The PDK used here is IHP SG13G2 with a modified .lib file: the timing, capacitance and power values were changed, while the .lef, .gds and wire RC files are unchanged. All results below are for the modified .lib, and differ from what the original PDK gives.

### src/rtl/serial_add_pkg.sv
// Shared types and helpers for the serial adder sequencer.
package serial_add_pkg;

    localparam int unsigned N_DEF = 4;

    typedef enum logic [2:0] {
        ST_IDLE,
        ST_CLR,
        ST_LOAD,
        ST_SHIFT,
        ST_CAPT,
        ST_DONE
    } state_t;

    function automatic int unsigned cnt_w(input int unsigned n);
        return (n < 2) ? 1 : $clog2(n);
    endfunction

endpackage

### src/rtl/bit_counter.sv
// Bit-cycle counter for the SHIFT phase; flags the final bit and holds there.
module bit_counter #(
    parameter int unsigned W    = 2,
    parameter int unsigned LAST = 3
) (
    input  logic clk,
    input  logic rst,
    input  logic clr,
    input  logic en,
    output logic last
);

    logic [W-1:0] cnt_q;
    logic [W-1:0] cnt_d;

    assign last = (cnt_q == W'(LAST));

    // Saturate on the last bit so the count never wraps.
    always_comb begin
        cnt_d = cnt_q;
        if (clr) begin
            cnt_d = '0;
        end else if (en && !last) begin
            cnt_d = cnt_q + W'(1);
        end
    end

    always_ff @(posedge clk or posedge rst) begin
        if (rst) begin
            cnt_q <= '0;
        end else begin
            cnt_q <= cnt_d;
        end
    end

endmodule

### src/rtl/serial_adder_ctrl.sv
// Sequencer for the serial_adder core: accepts an operand pair, runs N
// shift cycles, captures the core's sum and returns it over valid/ready.
module serial_adder_ctrl
    import serial_add_pkg::*;
#(
    parameter int unsigned N = N_DEF
) (
    input  logic         clk,
    input  logic         rst,
    input  logic         in_valid,
    output logic         in_ready,
    input  logic [N-1:0] in_a,
    input  logic [N-1:0] in_b,
    output logic [N-1:0] adder_a,
    output logic [N-1:0] adder_b,
    output logic         adder_clr,
    output logic         adder_ld,
    output logic         adder_en,
    input  logic [N-1:0] adder_sum,
    input  logic         adder_cout,
    output logic         out_valid,
    input  logic         out_ready,
    output logic [N-1:0] out_sum,
    output logic         out_cout
);

    localparam int unsigned CW = cnt_w(N);

    state_t       state_q, state_d;
    logic [N-1:0] a_q, a_d, b_q, b_d, sum_q, sum_d;
    logic         cout_q, cout_d;
    logic         in_ready_q, in_ready_d;
    logic         clr_q, clr_d, ld_q, ld_d, en_q, en_d, ov_q, ov_d;
    logic         cnt_last_c;

    bit_counter #(
        .W    (CW),
        .LAST (N - 1)
    ) u_bit_counter (
        .clk  (clk),
        .rst  (rst),
        .clr  (state_q == ST_CLR),
        .en   (state_q == ST_SHIFT),
        .last (cnt_last_c)
    );

    // Next state and data; control outputs are a registered decode of the next state.
    always_comb begin
        state_d = state_q;
        a_d     = a_q;
        b_d     = b_q;
        sum_d   = sum_q;
        cout_d  = cout_q;
        case (state_q)
            ST_IDLE: begin
                if (in_valid && in_ready_q) begin
                    a_d     = in_a;
                    b_d     = in_b;
                    state_d = ST_CLR;
                end
            end
            ST_CLR:   state_d = ST_LOAD;
            ST_LOAD:  state_d = ST_SHIFT;
            ST_SHIFT: if (cnt_last_c) state_d = ST_CAPT;
            ST_CAPT: begin
                sum_d   = adder_sum;
                cout_d  = adder_cout;
                state_d = ST_DONE;
            end
            ST_DONE:  if (out_ready) state_d = ST_IDLE;
            default:  state_d = ST_IDLE;
        endcase
        in_ready_d = (state_d == ST_IDLE);
        clr_d      = (state_d == ST_CLR);
        ld_d       = (state_d == ST_LOAD);
        en_d       = (state_d == ST_SHIFT);
        ov_d       = (state_d == ST_DONE);
    end

    always_ff @(posedge clk or posedge rst) begin
        if (rst) begin
            state_q    <= ST_IDLE;
            a_q        <= '0;
            b_q        <= '0;
            sum_q      <= '0;
            cout_q     <= 1'b0;
            in_ready_q <= 1'b1;
            clr_q      <= 1'b0;
            ld_q       <= 1'b0;
            en_q       <= 1'b0;
            ov_q       <= 1'b0;
        end else begin
            state_q    <= state_d;
            a_q        <= a_d;
            b_q        <= b_d;
            sum_q      <= sum_d;
            cout_q     <= cout_d;
            in_ready_q <= in_ready_d;
            clr_q      <= clr_d;
            ld_q       <= ld_d;
            en_q       <= en_d;
            ov_q       <= ov_d;
        end
    end

    assign in_ready  = in_ready_q;
    assign adder_a   = a_q;
    assign adder_b   = b_q;
    assign adder_clr = clr_q;
    assign adder_ld  = ld_q;
    assign adder_en  = en_q;
    assign out_valid = ov_q;
    assign out_sum   = sum_q;
    assign out_cout  = cout_q;

endmodule

### config.mk
export PLATFORM = ihp-sg13g2
export DESIGN_NAME = serial_adder_ctrl
export DESIGN_NICKNAME = d
export VERILOG_FILES = /design/src/rtl/serial_add_pkg.sv /design/src/rtl/bit_counter.sv /design/src/rtl/serial_adder_ctrl.sv
export SDC_FILE = /design/constraint.sdc
export NUM_CORES = 1
export LEC_CHECK = 0
export BUFFER_PORTS_ARGS = -buffer_cell sg13g2_buf_2
export CAP_MARGIN = 10
export CORE_AREA = 20 20 83 86
export DETAILED_ROUTE_END_ITERATION = 6
export DIE_AREA = 0 0 103 106
export GPL_ROUTABILITY_DRIVEN = 0
export LIB_FILES = /design/modified/sg13g2_stdcell_typ_1p20V_25C.lib
export PLACE_DENSITY = 0.68
export SYNTH_ARGS = -nofsm -noshare
export SYNTH_HDL_FRONTEND = slang
export SYNTH_SLANG_ARGS = --single-unit
### constraint.sdc
create_clock -name clk -period 1.33 [get_ports clk]
set_clock_uncertainty 0.05 [all_clocks]
set_input_delay 0.1995 -clock clk [delete_from_list [all_inputs] [get_ports clk]]
set_output_delay 0.1995 -clock clk [all_outputs]
set_load 0.02 [all_outputs]
### ihp-sg13g2_excerpts/config.mk
# Excerpt of ihp-sg13g2/config.mk
# A value set with ?= is a default, which the design's own settings replace.
export DONT_USE_CELLS += \
sg13g2_lgcp_1 \
sg13g2_sighold \
sg13g2_slgcp_1 \
sg13g2_dfrbp_2
export IO_PLACER_V ?= Metal2
export IO_PLACER_H ?= Metal3
export CORE_MARGIN ?= 17.5
export PLACE_DENSITY ?= 0.65
export MIN_ROUTING_LAYER    ?= Metal2
export MAX_ROUTING_LAYER    ?= Metal5
### ihp-sg13g2_excerpts/tech.lef
# Excerpt of ihp-sg13g2/lef/sg13g2_tech.lef
LAYER Metal2
  TYPE ROUTING ;
  DIRECTION VERTICAL ;
  PITCH 0.48 ;
  WIDTH 0.20 ;
END Metal2
LAYER Metal3
  TYPE ROUTING ;
  DIRECTION HORIZONTAL ;
  PITCH 0.42 ;
  WIDTH 0.20 ;
END Metal3
LAYER Metal4
  TYPE ROUTING ;
  DIRECTION VERTICAL ;
  PITCH 0.48 ;
  WIDTH 0.20 ;
END Metal4
LAYER Metal5
  TYPE ROUTING ;
  DIRECTION HORIZONTAL ;
  PITCH 0.42 ;
  WIDTH 0.20 ;
END Metal5
# Excerpt of ihp-sg13g2/lef/sg13g2_stdcell.lef
SITE CoreSite
  CLASS CORE ;
  SIZE 0.48 BY 3.78 ;
END CoreSite
### ihp-sg13g2_excerpts/setRC.tcl
# Excerpt of ihp-sg13g2/setRC.tcl
# Resistance in kohm and capacitance in pF, per um of wire. Final timing uses extracted values instead.
set_layer_rc -layer Metal2 -resistance 2.53519E-03 -capacitance 1.69121E-04
set_layer_rc -layer Metal3 -resistance 1.54329E-03 -capacitance 1.82832E-04
set_layer_rc -layer Metal4 -resistance 6.31424E-04 -capacitance 1.66454E-04
set_layer_rc -layer Metal5 -resistance 6.84051E-04 -capacitance 8.57431E-05
set_wire_rc -signal -resistance 2.07259E-03 -capacitance 1.73072E-04
set_wire_rc -clock -resistance 2.48603E-03 -capacitance 1.44812E-04
### ihp-sg13g2_excerpts/modified/cells.lib
/* modified .lib (not the original values) */
/* An excerpt, not the whole library; the values are the modified ones that the flow read. It holds,
   for a selection of cell families, the type with the most instances after synthesis of run 1. Some
   cells of the worst setup path after synthesis of run 1 are included. Delay tables are given for
   some arcs of that path, cut to the rows and columns near its slews and loads. Of an arc's
   conditions, only those that set its delay on the path are kept. Further tables are examples, with
   their first few index points only. Everything else is left out. */
/* /design/modified/sg13g2_stdcell_typ_1p20V_25C.lib (modified) */
library (sg13g2_stdcell_typ_1p20V_25C) {
  delay_model : table_lookup;
  capacitive_load_unit (1,pf);
  leakage_power_unit : "1pW";
  time_unit : "1ns";
  voltage_unit : "1V";
  input_threshold_pct_fall : 50;
  input_threshold_pct_rise : 50;
  nom_voltage : 1.2;
  output_threshold_pct_fall : 50;
  output_threshold_pct_rise : 50;
  slew_lower_threshold_pct_fall : 20;
  slew_lower_threshold_pct_rise : 20;
  slew_upper_threshold_pct_fall : 80;
  slew_upper_threshold_pct_rise : 80;
  power_lut_template (POWER_7x7ds1) {
    variable_1 : input_transition_time;
    variable_2 : total_output_net_capacitance;
  }
  lu_table_template (TIMING_DELAY_7x7ds1) {
    variable_1 : input_net_transition;
    variable_2 : total_output_net_capacitance;
  }
  power_lut_template (passive_POWER_7x1ds1) {
    variable_1 : input_transition_time;
  }
  cell (sg13g2_a21oi_1) {
    area : 9.072;
    cell_leakage_power : 174.005;
    pin (Y) {
      direction : "output";
      function : "!((A1*A2)+B1)";
      timing () {
        related_pin : "A1";
        timing_sense : negative_unate;
        timing_type : combinational;
        cell_rise (TIMING_DELAY_7x7ds1) {
          index_1 ("0.0186, 0.0966");
          index_2 ("0.001, 0.0234, 0.039");
          values ( \
            "0.0600451, 0.22874, 0.343982", \
            "0.0929892, 0.270287, 0.386072" \
          );
        }
      }
    }
    pin (A1) {
      direction : "input";
      capacitance : 0.00289336;
    }
    pin (A2) {
      direction : "input";
      capacitance : 0.00292751;
    }
    pin (B1) {
      direction : "input";
      capacitance : 0.00276316;
    }
  }
  cell (sg13g2_and2_1) {
    area : 9.072;
    cell_leakage_power : 254.579;
    pin (X) {
      direction : "output";
      function : "(A*B)";
      timing () {
        related_pin : "A";
        timing_sense : positive_unate;
        timing_type : combinational;
        cell_rise (TIMING_DELAY_7x7ds1) {
          index_1 ("0.0186, 0.0966");
          index_2 ("0.001, 0.0234");
          values ( \
            "0.112706, 0.229639", \
            "0.167428, 0.286017" \
          );
        }
      }
    }
    pin (A) {
      direction : "input";
      capacitance : 0.00216118;
    }
    pin (B) {
      direction : "input";
      capacitance : 0.0021557;
    }
  }
  cell (sg13g2_buf_8) {
    area : 23.5872;
    cell_leakage_power : 817.374;
    pin (X) {
      direction : "output";
      function : "A";
      timing () {
        related_pin : "A";
        timing_sense : positive_unate;
        timing_type : combinational;
        cell_rise (TIMING_DELAY_7x7ds1) {
          index_1 ("0.174, 0.3294");
          index_2 ("0.001, 0.1872");
          values ( \
            "0.140748, 0.231165", \
            "0.183074, 0.278802" \
          );
        }
      }
    }
    pin (A) {
      direction : "input";
      capacitance : 0.00796618;
    }
  }
  cell (sg13g2_dfrbpq_1) {
    area : 48.9888;
    cell_leakage_power : 633.04;
    pin (Q) {
      direction : "output";
      function : "IQ";
      timing () {
        related_pin : "CLK";
        timing_sense : non_unate;
        timing_type : rising_edge;
        cell_fall (TIMING_DELAY_7x7ds1) {
          index_1 ("0.0186, 0.0966");
          index_2 ("0.001, 0.0234, 0.039");
          values ( \
            "0.245313, 0.332498, 0.387532", \
            "0.305111, 0.392496, 0.447749" \
          );
        }
      }
    }
    pin (CLK) {
      direction : "input";
      capacitance : 0.00276968;
      internal_power () {
        rise_power (passive_POWER_7x1ds1) {
          index_1 ("0.0186, 0.0966");
          values ( \
            "0.0206575, 0.0199351" \
          );
        }
      }
    }
    pin (D) {
      direction : "input";
      capacitance : 0.00141962;
    }
    pin (RESET_B) {
      direction : "input";
      capacitance : 0.00508666;
    }
    ff (IQ,IQN) {
      clear : "RESET_B'";
      clocked_on : "CLK";
      next_state : "D";
    }
  }
  cell (sg13g2_inv_1) {
    area : 5.4432;
    cell_leakage_power : 95.1348;
    pin (Y) {
      direction : "output";
      function : "!(A)";
      timing () {
        related_pin : "A";
        timing_sense : negative_unate;
        timing_type : combinational;
        cell_rise (TIMING_DELAY_7x7ds1) {
          index_1 ("0.0186, 0.0966");
          index_2 ("0.001, 0.0234, 0.039");
          values ( \
            "0.0308471, 0.127345, 0.192206", \
            "0.0597501, 0.191068, 0.258513" \
          );
        }
      }
    }
    pin (A) {
      direction : "input";
      capacitance : 0.00235131;
    }
  }
  cell (sg13g2_mux2_1) {
    area : 18.144;
    cell_leakage_power : 394.142;
    pin (X) {
      direction : "output";
      function : "(!S*A0)+(S*A1)";
      timing () {
        related_pin : "S";
        timing_sense : negative_unate;
        timing_type : combinational;
        when : "(A0 * !A1)";
        cell_fall (TIMING_DELAY_7x7ds1) {
          index_1 ("0.0186, 0.0966, 0.174");
          index_2 ("0.001, 0.0234");
          values ( \
            "0.19405, 0.286558", \
            "0.240789, 0.333196", \
            "0.270572, 0.362814" \
          );
        }
      }
      internal_power () {
        related_pin : "S";
        rise_power (POWER_7x7ds1) {
          index_1 ("0.0186, 0.0966, 0.174");
          index_2 ("0.001, 0.0234, 0.039");
          values ( \
            "0.017972, 0.0187256, 0.01878", \
            "0.0177912, 0.0185065, 0.0186222", \
            "0.0177294, 0.0183046, 0.0184265" \
          );
        }
      }
    }
    pin (A0) {
      direction : "input";
      capacitance : 0.00283616;
    }
    pin (A1) {
      direction : "input";
      capacitance : 0.0029423;
    }
    pin (S) {
      direction : "input";
      capacitance : 0.00515132;
    }
  }
  cell (sg13g2_nand2b_1) {
    area : 9.072;
    cell_leakage_power : 196.786;
    pin (Y) {
      direction : "output";
      function : "!(!A_N*B)";
      timing () {
        related_pin : "A_N";
        timing_sense : positive_unate;
        timing_type : combinational;
        cell_fall (TIMING_DELAY_7x7ds1) {
          index_1 ("0.0186, 0.0966, 0.174, 0.3294");
          index_2 ("0.001, 0.0234");
          values ( \
            "0.0563853, 0.142817", \
            "0.0853723, 0.172338", \
            "0.103356, 0.190589", \
            "0.128386, 0.216604" \
          );
        }
      }
      internal_power () {
        related_pin : "B";
        rise_power (POWER_7x7ds1) {
          index_1 ("0.0186, 0.0966, 0.174");
          index_2 ("0.001, 0.0234");
          values ( \
            "0.00366674, 0.00394155", \
            "0.00340709, 0.00370481", \
            "0.00364111, 0.00359653" \
          );
        }
      }
    }
    pin (A_N) {
      direction : "input";
      capacitance : 0.00188343;
    }
    pin (B) {
      direction : "input";
      capacitance : 0.00254131;
    }
  }
  cell (sg13g2_nor2_1) {
    area : 7.2576;
    cell_leakage_power : 135.165;
    pin (Y) {
      direction : "output";
      function : "!(A+B)";
    }
    pin (A) {
      direction : "input";
      capacitance : 0.00243254;
    }
    pin (B) {
      direction : "input";
      capacitance : 0.00233525;
    }
  }
  cell (sg13g2_nor4_2) {
    area : 21.7728;
    pin (Y) {
      direction : "output";
      function : "!(A+B+C+D)";
      timing () {
        related_pin : "D";
        timing_sense : negative_unate;
        timing_type : combinational;
        cell_rise (TIMING_DELAY_7x7ds1) {
          index_1 ("0.0186, 0.0966");
          index_2 ("0.001, 0.0468");
          values ( \
            "0.0622659, 0.339914", \
            "0.0865372, 0.365531" \
          );
        }
      }
    }
    pin (A) {
      direction : "input";
      capacitance : 0.0046071;
    }
    pin (B) {
      direction : "input";
      capacitance : 0.00457373;
    }
    pin (C) {
      direction : "input";
      capacitance : 0.00453765;
    }
    pin (D) {
      direction : "input";
      capacitance : 0.00442718;
    }
  }
  cell (sg13g2_o21ai_1) {
    area : 9.072;
    cell_leakage_power : 203.89;
    pin (Y) {
      direction : "output";
      function : "!((A1+A2)*B1)";
      timing () {
        related_pin : "A1";
        timing_sense : negative_unate;
        timing_type : combinational;
        cell_rise (TIMING_DELAY_7x7ds1) {
          index_1 ("0.0186, 0.0966, 0.174");
          index_2 ("0.001, 0.0234");
          values ( \
            "0.0929097, 0.310842", \
            "0.132534, 0.355884", \
            "0.158299, 0.394433" \
          );
        }
      }
    }
    pin (A1) {
      direction : "input";
      capacitance : 0.00333783;
    }
    pin (A2) {
      direction : "input";
      capacitance : 0.00330719;
    }
    pin (B1) {
      direction : "input";
      capacitance : 0.00317753;
    }
  }
  cell (sg13g2_or3_2) {
    area : 14.5152;
    cell_leakage_power : 165.273;
    pin (X) {
      direction : "output";
      function : "(A+B+C)";
      timing () {
        related_pin : "A";
        timing_sense : positive_unate;
        timing_type : combinational;
        cell_rise (TIMING_DELAY_7x7ds1) {
          index_1 ("0.0186, 0.0966, 0.174");
          index_2 ("0.001, 0.0468, 0.078");
          values ( \
            "0.104256, 0.207376, 0.268874", \
            "0.165543, 0.269653, 0.330973", \
            "0.209453, 0.316401, 0.377544" \
          );
        }
      }
    }
    pin (A) {
      direction : "input";
      capacitance : 0.00224955;
    }
    pin (B) {
      direction : "input";
      capacitance : 0.00219374;
    }
    pin (C) {
      direction : "input";
      capacitance : 0.00208514;
    }
  }
}
# results with the modified .lib
=== The excerpt's cells in the synthesized netlist of run 1 ===
{| class="wikitable"
|+ Instances and area
! library cell !! number !! area (um2)
|-
| dfrbpq_1 || 23 || 1126.7
|-
| mux2_1 || 12 || 217.7
|-
| nand2b_1 || 5 || 45.4
|-
| nor2_1 || 4 || 29.0
|-
| inv_1 || 3 || 16.3
|-
| or3_2 || 2 || 29.0
|-
| a21oi_1 || 2 || 18.1
|-
| o21ai_1 || 2 || 18.1
|-
| buf_8 || 1 || 23.6
|-
| nor4_2 || 1 || 21.8
|-
| and2_1 || 1 || 9.1
|-
| types not in the excerpt (6) || 7 || 74.4
|-
| all cells || 63 || 1629.3
|}

=== Slew, load and delay along the worst setup path after synthesis of run 1 ===
No wires, ideal clock.

* Path kind: register to register
* Clock arrival at the launching flip-flop: 0.0000 ns

{| class="wikitable"
|+ Arc by arc
! library cell !! pins !! edge in and out !! input slew (ns) !! fanout !! output load (pF) !! arc delay (ns)
|-
| dfrbpq_1 || CLK->Q || rise->fall || 0.0000 || 7 || 0.0184 || 0.2986
|-
| nand2b_1 || A_N->Y || fall->fall || 0.1021 || 1 || 0.0043 || 0.0994
|-
| nor4_2 || D->Y || fall->rise || 0.0380 || 2 || 0.0133 || 0.1429
|-
| buf_8 || A->X || rise->rise || 0.1761 || 10 || 0.0423 || 0.1614
|-
| mux2_1 || S->X || rise->fall || 0.0489 || 1 || 0.0014 || 0.2140
|}

* Arrival: 0.9162 ns
* Data required time: 1.0773 ns
* Path slack: 0.1610 ns

# results with the modified .lib
==> impl_results.md, run 1 <==
* Outcome: completed
* Core ar. at 0.00377 mm2
* Largest family of logic cells by synthesized area: multiplexers
* Layout overhead on the synthesized area at 25.1%
* Count of filler cells inserted in the layout at 214
* Hold Buf Count CTS at 0
* Ratio of cells with drive above 1 in the final layout at 0.431
* Minimum clock period at 1250 ps
* Min Hold Slack at 158 ps
* Buffers plus inverters on the worst setup path at 1
* Post-route cell area at 0.00204 mm2
* Simple-Gate Fraction of Synth Area at 0.116
* Pleak at 166 nW
* Leading cell type in the layout, fill and taps excluded: buf_2
* Crit path cell chain: nand2b_1, nor4_2, buf_8, mux2_1
* Num rows at 16
* Crit path max fanout at 8
* Number of max-fanout violations in the final report at 0
* DR WL/cell at 27.5 um
* Worst Setup End Kind: register
* Critical Path AT at 1250 ps
* Max_cap viols at 0
* Post-route setup TNS at 0 ps
* # DRC at 0
* Hold Fails Final Rpt at 0
* Cells after synthesis at 63
* Most frequent cells in the layout: 41 x buf_2, 23 x dfrbpq_1, 12 x mux2_1
* ANT nets after route at 0
* Worst VDD drop at 0.0161 V
* Synth warnings at 1
* Initial DRC Count at 16
* Period utilization at 0.939
* Die H at 106 um
* First-pass GRT wire length at 4660 um
* Largest net degree at the start of global routing at 9
* Grt total ovfl at 0
* Worst setup path category: reg -> reg
* Vias at 582
* Layout net count at 127
* Chip width at 103 um
* Die area at 0.0109 mm2
* Seq/Total Area, Yosys at 0.692
* Mapped Nets at 80
* Slowest Stage Delay on Critical Path at 310 ps
* Vias in the first global route at 684
* Pwr/cell area at 1850 mW/mm2
* RSZ-0062 raised after global routing: false
* Num CTS Buffers at 5
* H-Tree Depth at 2
* Root buffer cell: buf_2
* Post-cts resize count at 0
* Synth Cell Area at 0.00163 mm2
* Synthesized flop and latch total at 23
* CTS tree: built
* Ant. Diodes at 0
* Hold WC Path Type: in -> reg
* Syn Area/Cell at 25.9 um2
* # setup viols final at 0
* Worst slew pin tran at 282 ps
* Cell family with most CP delay: flip-flops
* Initial antenna violation count at 0
* Max Freq at 801 MHz
* CP startpoint kind: register
* DRT Wirelength at 3000 um
* # Post-CTS Setup Buffers at 0
* Top-level I/O count at 35
* Slew Viols, Final at 0
* Clock buffer depth at 2
* Relative slew slack at 0.888
* Mux cell area share after synthesis at 0.146
* Starting Density at 0.432
* Tapcell count at 0
* Worst skew pair latency at 230 ps
* Post-DP HPWL at 2400 um
* Drt first pass iters at 4
* Buffers on Ports at 34
* Cell Area, Placed at 0.00198 mm2
* GRT Util Overall at 0.0418
* Vias/cell at 5.34
* Sinks on the clock net at 23
* Worst-path clk slew at 80 ps
* Yosys cell types at 17
* Post-synthesis xor/xnor area fraction at 0
* CP Data Required Time at 1330 ps
* Post-synthesis compound-gate area fraction at 0.0223
* Critical-path top delay cell: dfrbpq_1
## area by class of cell
| cell class | instances | area [um2] | area share |
|---|---|---|---|
| timing repair buffer | 41 | 377 | 0.185 |
| sequential | 23 | 1130 | 0.553 |
| multi-input combinational | 36 | 463 | 0.227 |
| clock buffer | 6 | 54.4 | 0.0267 |
| inverter | 3 | 16.3 | 0.00801 |
## path summary, 6_finish.rpt
kind                                                      end  cells past startpoint  slack (ps)                          startpoint
max                                    adder_a[1]$_DFFE_PP0P_                      4          80                state_q[0]$_DFF_PP0_
min                                       out_valid$_DFF_PP0_                      2         160                           out_ready
max reg2reg                            adder_a[1]$_DFFE_PP0P_                      4          80                state_q[0]$_DFF_PP0_
min reg2reg                u_bit_counter.cnt_q[1]$_DFFE_PP0P_                      2         430  u_bit_counter.cnt_q[1]$_DFFE_PP0P_
max in group asynchronous                 adder_clr$_DFF_PP0_                      3         510                                 rst
min in group asynchronous              adder_b[3]$_DFFE_PP0P_                      2         300                                 rst
## flip-flops by register name, summed over array words and instances (netlist names)
name                 flops
adder_en                 1
u_bit_counter.cnt_q      2
state_q                  3
out_valid                1
adder_b                  4
adder_ld                 1
adder_a                  4
adder_clr                1
out_sum                  4
in_ready                 1
out_cout                 1
## synthesized netlist by cell type (all sizes together)
cell | instances | area, um2
nand2 | 1 | 7.26
mux2 | 13 | 238
or2 | 1 | 9.07
buf | 1 | 23.6
inv | 3 | 16.3
a21oi | 2 | 18.1
nor2 | 5 | 39.9
nor2b | 2 | 18.1
nand3 | 1 | 9.07
nand2b | 5 | 45.4
and2 | 1 | 9.07
o21ai | 2 | 18.1
nor4 | 1 | 21.8
or3 | 2 | 29.0
dfrbpq | 23 | 1130
## cell families after synthesis
| logic type | count (synthesis) |
|---|---|
| AO/OA/AOI/OAI | 4 |
| AND/OR/NAND/NOR | 19 |
| flip-flops | 23 |
| buffers and inverters | 4 |
| multiplexers | 13 |
## through the flow
stage	power, mW	utilization	setup WS [ps]	cells
finish	3.76	0.540	81.4	109
global route	3.89	0.540	19.9	109
CTS	3.79	0.540	69.1	109
detailed placement	3.55	0.525	102	103
global placement	3.53	0.525	115	103
floorplan	3.21	-	85.0	63
## metal layers
metal / vias to the layer above / global-route usage / wire [um]
Metal1: 322 / - / -
Metal4: 0 / 0 / 11
Metal3: 4 / 0.0553 / 1040
Metal2: 256 / 0.122 / 1950
Metal5: - / 0 / 0
## report_power, final
part           switching (mW)  total [mW]  internal (mW)
combinational           0.347       0.878          0.531
sequential             0.0918        2.63           2.54
clock                   0.134       0.257          0.123
Power figures use the tool's default switching activity.
==> run 2, diff against run 1 <==
CORE_AREA = 18 18 81 84   (was 20 20 83 86)
DIE_AREA = 0 0 99 102   (was 0 0 103 106)
# results with the modified .lib
==> run 2 against run 1 <==
Worst setup slack improved by 29 ps. Critical path depth unchanged. Power shrank 0.52%. Final cell count fell by 0.92%. Largest cell class unchanged. Largest power group unchanged. Highest routed layer unchanged.
==> impl_results.md, run 2 (synthesized netlist as in run 1, its figures left out) <==
* Top-level I/O count at 35 (unchanged)
* Metal3 wire len at 965 um (was 1040 um)
* Sinks on the clock net at 23 (unchanged)
* ANT nets after route at 0 (unchanged)
* Num rows at 17 (was 16)
* Hold Fails Final Rpt at 0 (unchanged)
* Relative slew slack at 0.925 (was 0.888)
* Minimum clock period at 1220 ps (was 1250 ps)
* Pleak at 190 nW (was 166 nW)
* H-Tree Depth at 2 (unchanged)
* Die H at 102 um (was 106 um)
* First-pass GRT wire length at 4450 um (was 4660 um)
* Num CTS Buffers at 5 (unchanged)
* CP startpoint kind: register (unchanged)
* Drt first pass iters at 4 (unchanged)
* Vias at 591 (was 582)
* Top Usage Layer GRT: Metal2 (unchanged)
* Worst skew pair latency at 240 ps (was 230 ps)
* Vias in the first global route at 636 (was 684)
* Starting Density at 0.406 (was 0.432)
* Cell Area, Placed at 0.00196 mm2 (was 0.00198 mm2)
* DR WL/cell at 26.0 um (was 27.5 um)
* Core ar. at 0.00401 mm2 (was 0.00377 mm2)
* # DRC at 0 (unchanged)
* Worst setup path category: reg -> reg (unchanged)
* Root buffer cell: buf_2 (unchanged)
* Metal4 wire len at 36 um (was 11 um)
* Critical Path AT at 1230 ps (was 1250 ps)
* CP Data Required Time at 1340 ps (was 1330 ps)
* Period utilization at 0.917 (was 0.939)
* Chip width at 99 um (was 103 um)
* Slew Viols, Final at 0 (unchanged)
* DRT Wirelength at 2800 um (was 3000 um)
* Post-route setup TNS at 0 ps (unchanged)
* Die area at 0.0101 mm2 (was 0.0109 mm2)
* Worst Setup End Kind: register (unchanged)
* RSZ-0062 raised after global routing: false (unchanged)
* Initial DRC Count at 34 (was 16)
* Pwr/cell area at 1850 mW/mm2 (about the same)
* Leading cell type in the layout, fill and taps excluded: buf_2 (unchanged)
* Hold Buf Count CTS at 0 (unchanged)
* Clock buffer depth at 2 (unchanged)
* # setup viols final at 0 (unchanged)
* Ant. Diodes at 0 (unchanged)
* WL Metal2 at 1800 um (was 1950 um)
* Ratio of cells with drive above 1 in the final layout at 0.472 (was 0.431)
* Grt Metal2 use at 0.126 (was 0.122)
* Count of filler cells inserted in the layout at 233 (was 214)
* CTS tree: built (unchanged)
* Crit path max fanout at 4 (was 8)
* Buffers on Ports at 34 (unchanged)
* Grt Metal4 use at 0 (unchanged)
* Initial antenna violation count at 0 (unchanged)
* Min Hold Slack at 147 ps (was 158 ps)
* Hold WC Path Type: in -> reg (unchanged)
* Outcome: completed (unchanged)
* Post-route cell area at 0.00202 mm2 (was 0.00204 mm2)
* Max Freq at 820 MHz (was 801 MHz)
* GR Layer Usage Metal3 at 0.0531 (was 0.0553)
* Post-DP HPWL at 2280 um (was 2400 um)
* Vias/cell at 5.47 (was 5.34)
* Most frequent cells in the layout: 45 x buf_2, 22 x dfrbpq_1, 12 x mux2_1 (was 41 x buf_2, 23 x dfrbpq_1, 12 x mux2_1)
* Multi-input gate area at 463 um2 (unchanged)
* Max_cap viols at 0 (unchanged)
* Layout net count at 126 (was 127)
* Grt total ovfl at 0 (unchanged)
* Tapcell count at 0 (unchanged)
* Register area at 0.00113 mm2 (about the same)
* Pwr Total at 3.74 mW (was 3.76 mW)
* Largest net degree at the start of global routing at 9 (unchanged)
* Worst VDD drop at 0.00663 V (was 0.0161 V)
* Number of max-fanout violations in the final report at 0 (unchanged)
* Worst-path clk slew at 70 ps (was 80 ps)
* Layout overhead on the synthesized area at 24.2% (was 25.1%)
* # Post-CTS Setup Buffers at 0 (unchanged)
* GRT Util Overall at 0.0428 (was 0.0418)
* Worst slew pin tran at 189 ps (was 282 ps)
run 2: changes by cell type in the layout (fill, tap and decap cells not counted):
cell and change:
buf_1 -4, dfrbpq_2 +1, buf_8 -1, dfrbpq_1 -1, buf_2 +4
run 2: layout make-up:
| cell class | count | share of cell area |
|---|---|---|
| Sequential cell | 23 | 0.558 |
| Inverter | 3 | 0.00807 |
| Clock buffer | 6 | 0.0269 |
| Timing Repair Buffer | 40 | 0.178 |
| Multi-Input combinational cell | 36 | 0.229 |
run 2: critical path, cell delays in order (launching register included):
cell	delay [ps]
dfrbpq_2	350
buf_2	130
nand3_1	80
and2_1	180
or3_2	240
run 2: report_power, final:
group	switching (mW)	internal, mW
registers	0.115	2.54
logic	0.308	0.521
clock network	0.133	0.123
total	0.555	3.19
run 2: stage by stage:
stage               setup slack [ps]   util  std cells
detailed placement              61.3  0.490        102
finish                           110  0.505        108
global route                    14.8  0.505        108
CTS                             29.4  0.503        108
global placement                95.2  0.490        102
floorplan                       85.0      -         63
run 2: timing repair:
action	4_1_cts	5_1_grt
endpoints found under the hold margin	0	0
gates resized for setup	0	3
setup endpoints to repair	0	8
run 2: final timing paths:
kind                                                    start                            endpoint  slack, ps  cells after the start
min reg2reg                u_bit_counter.cnt_q[1]$_DFFE_PP0P_  u_bit_counter.cnt_q[1]$_DFFE_PP0P_        430                      2
max reg2reg                              state_q[0]$_DFF_PP0_                state_q[0]$_DFF_PP0_        110                      4
min                                                 out_ready                 out_valid$_DFF_PP0_        150                      2
min in group asynchronous                                 rst              adder_b[0]$_DFFE_PP0P_        320                      2
max in group asynchronous                                 rst              adder_b[3]$_DFFE_PP0P_        650                      3
max                                      state_q[0]$_DFF_PP0_                state_q[0]$_DFF_PP0_        110                      4
run 2: routing by layer:
layer	part of all wire	up-vias
Metal3	0.34	9
Metal4	0.013	0
Metal5	0	-
Metal2	0.64	262
Metal1	-	320
==> run 3, diff against run 2 <==
--- a/config.mk
+++ b/config.mk
@@ -9,5 +9,6 @@
 export CAP_MARGIN = 10
-export CORE_AREA = 18 18 81 84
+export CORE_AREA = 24 24 87 90
+export CTS_BUF_LIST = sg13g2_buf_2
 export DETAILED_ROUTE_END_ITERATION = 6
-export DIE_AREA = 0 0 99 102
+export DIE_AREA = 0 0 111 114
 export GPL_ROUTABILITY_DRIVEN = 0
--- a/constraint.sdc
+++ b/constraint.sdc
@@ -4,2 +4,2 @@
 set_output_delay 0.1995 -clock clk [all_outputs]
-set_load 0.02 [all_outputs]
+set_load 0.005 [all_outputs]
# results with the modified .lib
==> run 3 against run 2 <==
Sequential share of layout area down 0.15 points. Largest power group unchanged. Non-clock buffer count up 1. Die area rose by 25%. Critical endpoint is now adder_a[2]$_DFFE_PP0P_. Critical path type unchanged.
==> impl_results.md, run 3 (synthesized netlist as in run 1, its figures left out) <==
* Outcome: completed (unchanged)
* Crit path cell chain: nor4_2, buf_4, mux2_1 (was buf_2, nand3_1, and2_1, or3_2)
* Slew Viols, Final at 0 (unchanged)
* Post-route setup TNS at 0 ps (unchanged)
* Metal3 wire len at 1130 um (was 965 um)
* Buffers plus inverters on the worst setup path at 1 (unchanged)
* RSZ-0062 raised after global routing: false (unchanged)
* ANT nets after route at 0 (unchanged)
* Slowest Stage Delay on Critical Path at 350 ps (about the same)
* Vias at 597 (was 591)
* Crit path max fanout at 7 (was 4)
* Worst setup path category: reg -> reg (unchanged)
* Util after Layout at 0.533 (was 0.505)
* Hold Buf Count CTS at 0 (unchanged)
* Layout overhead on the synthesized area at 24.5% (was 24.2%)
* Chip width at 111 um (was 99 um)
* CP startpoint kind: register (unchanged)
* Hold Fails Final Rpt at 0 (unchanged)
* # DRC at 0 (unchanged)
* Leading cell type in the layout, fill and taps excluded: buf_2 (unchanged)
* Hold WC Path Type: in -> reg (unchanged)
* Register area at 0.00113 mm2 (unchanged)
* Number of max-fanout violations in the final report at 0 (unchanged)
* Post-cts resize count at 0 (unchanged)
* R2R Path Start: state_q[2]$_DFF_PP0_ (was state_q[0]$_DFF_PP0_)
* Worst-path clk slew at 80 ps (was 70 ps)
* Pwr/cell area at 1780 mW/mm2 (was 1850 mW/mm2)
* CP Data Required Time at 1350 ps (was 1340 ps)
* Die area at 0.0127 mm2 (was 0.0101 mm2)
* Ratio of cells with drive above 1 in the final layout at 0.431 (was 0.472)
* Count of filler cells inserted in the layout at 220 (was 233)
* First-pass GRT wire length at 4490 um (was 4450 um)
* Starting Density at 0.428 (was 0.406)
* Multi-input gate area at 463 um2 (unchanged)
* Initial antenna violation count at 0 (unchanged)
* Initial DRC Count at 71 (was 34)
* Worst slew pin tran at 278 ps (was 189 ps)
* WL Metal2 at 1840 um (was 1800 um)
* Relative slew slack at 0.889 (was 0.925)
* Core ar. at 0.00380 mm2 (was 0.00401 mm2)
* Cell family with most CP delay: flip-flops (was simple AND/OR/NAND/NOR gates)
* Largest net degree at the start of global routing at 9 (unchanged)
* Worst Setup SP: state_q[2]$_DFF_PP0_ (was state_q[0]$_DFF_PP0_)
* Vias/cell at 5.48 (was 5.47)
* Ant. Diodes at 0 (unchanged)
* Worst VDD drop at 0.00897 V (was 0.00663 V)
* Critical Path AT at 1250 ps (was 1230 ps)
* Period utilization at 0.929 (was 0.917)
* Worst skew pair latency at 250 ps (was 240 ps)
* GRT Util Overall at 0.0356 (was 0.0428)
* Minimum clock period at 1240 ps (was 1220 ps)
* Num CTS Buffers at 5 (unchanged)
* Top sig layer: Metal4 (unchanged)
* Metal4 wire len at 26 um (was 36 um)
* # Post-CTS Setup Buffers at 0 (unchanged)
* Sinks on the clock net at 23 (unchanged)
* Max Freq at 810 MHz (was 820 MHz)
* Pleak at 169 nW (was 190 nW)
* CTS tree: built (unchanged)
* Worst Min Path Start: adder_sum[2] (was out_ready)
* Top-level I/O count at 35 (unchanged)
* Layout net count at 127 (was 126)
* Critical-path top delay cell: dfrbpq_2 (unchanged)
* Buffers on Ports at 34 (unchanged)
* # setup viols final at 0 (unchanged)
* Grt total ovfl at 0 (unchanged)
* Max_cap viols at 0 (unchanged)
* Tapcell count at 0 (unchanged)
* Clock buffer depth at 2 (unchanged)
* Root buffer cell: buf_2 (unchanged)
* H-Tree Depth at 2 (unchanged)
* DR WL/cell at 27.5 um (was 26.0 um)
* Most frequent cells in the layout: 40 x buf_2, 22 x dfrbpq_1, 12 x mux2_1 (was 45 x buf_2, 22 x dfrbpq_1, 12 x mux2_1)
* Post-DP HPWL at 2450 um (was 2280 um)
* Die H at 114 um (was 102 um)
* DRT Wirelength at 3000 um (was 2800 um)
* Worst Setup End Kind: register (unchanged)
* Drt first pass iters at 4 (unchanged)
* Vias in the first global route at 619 (was 636)
* Num rows at 16 (was 17)
## run 3: cell count changes in the layout (fill, tap and decap cells not counted), sizes merged
cell / before / now
buf: 46 / 47
## run 3: final cells by class
cell class | instances | area share
multi-input combinational | 36 | 0.228
inverter | 3 | 0.00805
sequential | 23 | 0.556
timing repair buffer | 41 | 0.181
clock buffer | 6 | 0.0268
## run 3: final timing paths
check / endpoint / slack, ps / cells past startpoint
worst max-delay path: adder_a[2]$_DFFE_PP0P_ / 90 / 3
worst min-delay path: out_sum[2]$_DFFE_PP0P_ / 160 / 2
worst max register to register: adder_a[2]$_DFFE_PP0P_ / 90 / 3
worst min register to register: u_bit_counter.cnt_q[1]$_DFFE_PP0P_ / 420 / 2
max in group asynchronous: adder_en$_DFF_PP0_ / 630 / 3
min in group asynchronous: adder_b[2]$_DFFE_PP0P_ / 520 / 3
## run 3: power breakdown
| group | switching, mW | total [mW] | internal, mW |
|---|---|---|---|
| logic | 0.206 | 0.725 | 0.519 |
| registers | 0.0953 | 2.64 | 2.54 |
| clock network | 0.136 | 0.259 | 0.123 |
## run 3: metrics by stage
step	cells	hold WS, ps	worst slack [ps]	total power, mW	instance area, um2
5_1_grt	109	120	5.49	3.74	2030
3_5_place_dp	103	389	81.1	3.42	1970
3_3_place_gp	103	393	118	3.40	1970
2_1_floorplan	63	304	85.0	3.08	1630
6_report	109	155	95.0	3.62	2030
4_1_cts	109	154	46.1	3.64	2020
## run 3: worst register-to-register path: stages, from the launching register on
cell      delay [ps]
dfrbpq_2         350
nor4_2           210
buf_4            210
mux2_1           240
## run 3: layer usage
metal / vias up / track usage
Metal5: - / 0
Metal1: 321 / -
Metal3: 10 / 0.0460
Metal4: 0 / 0
Metal2: 266 / 0.105
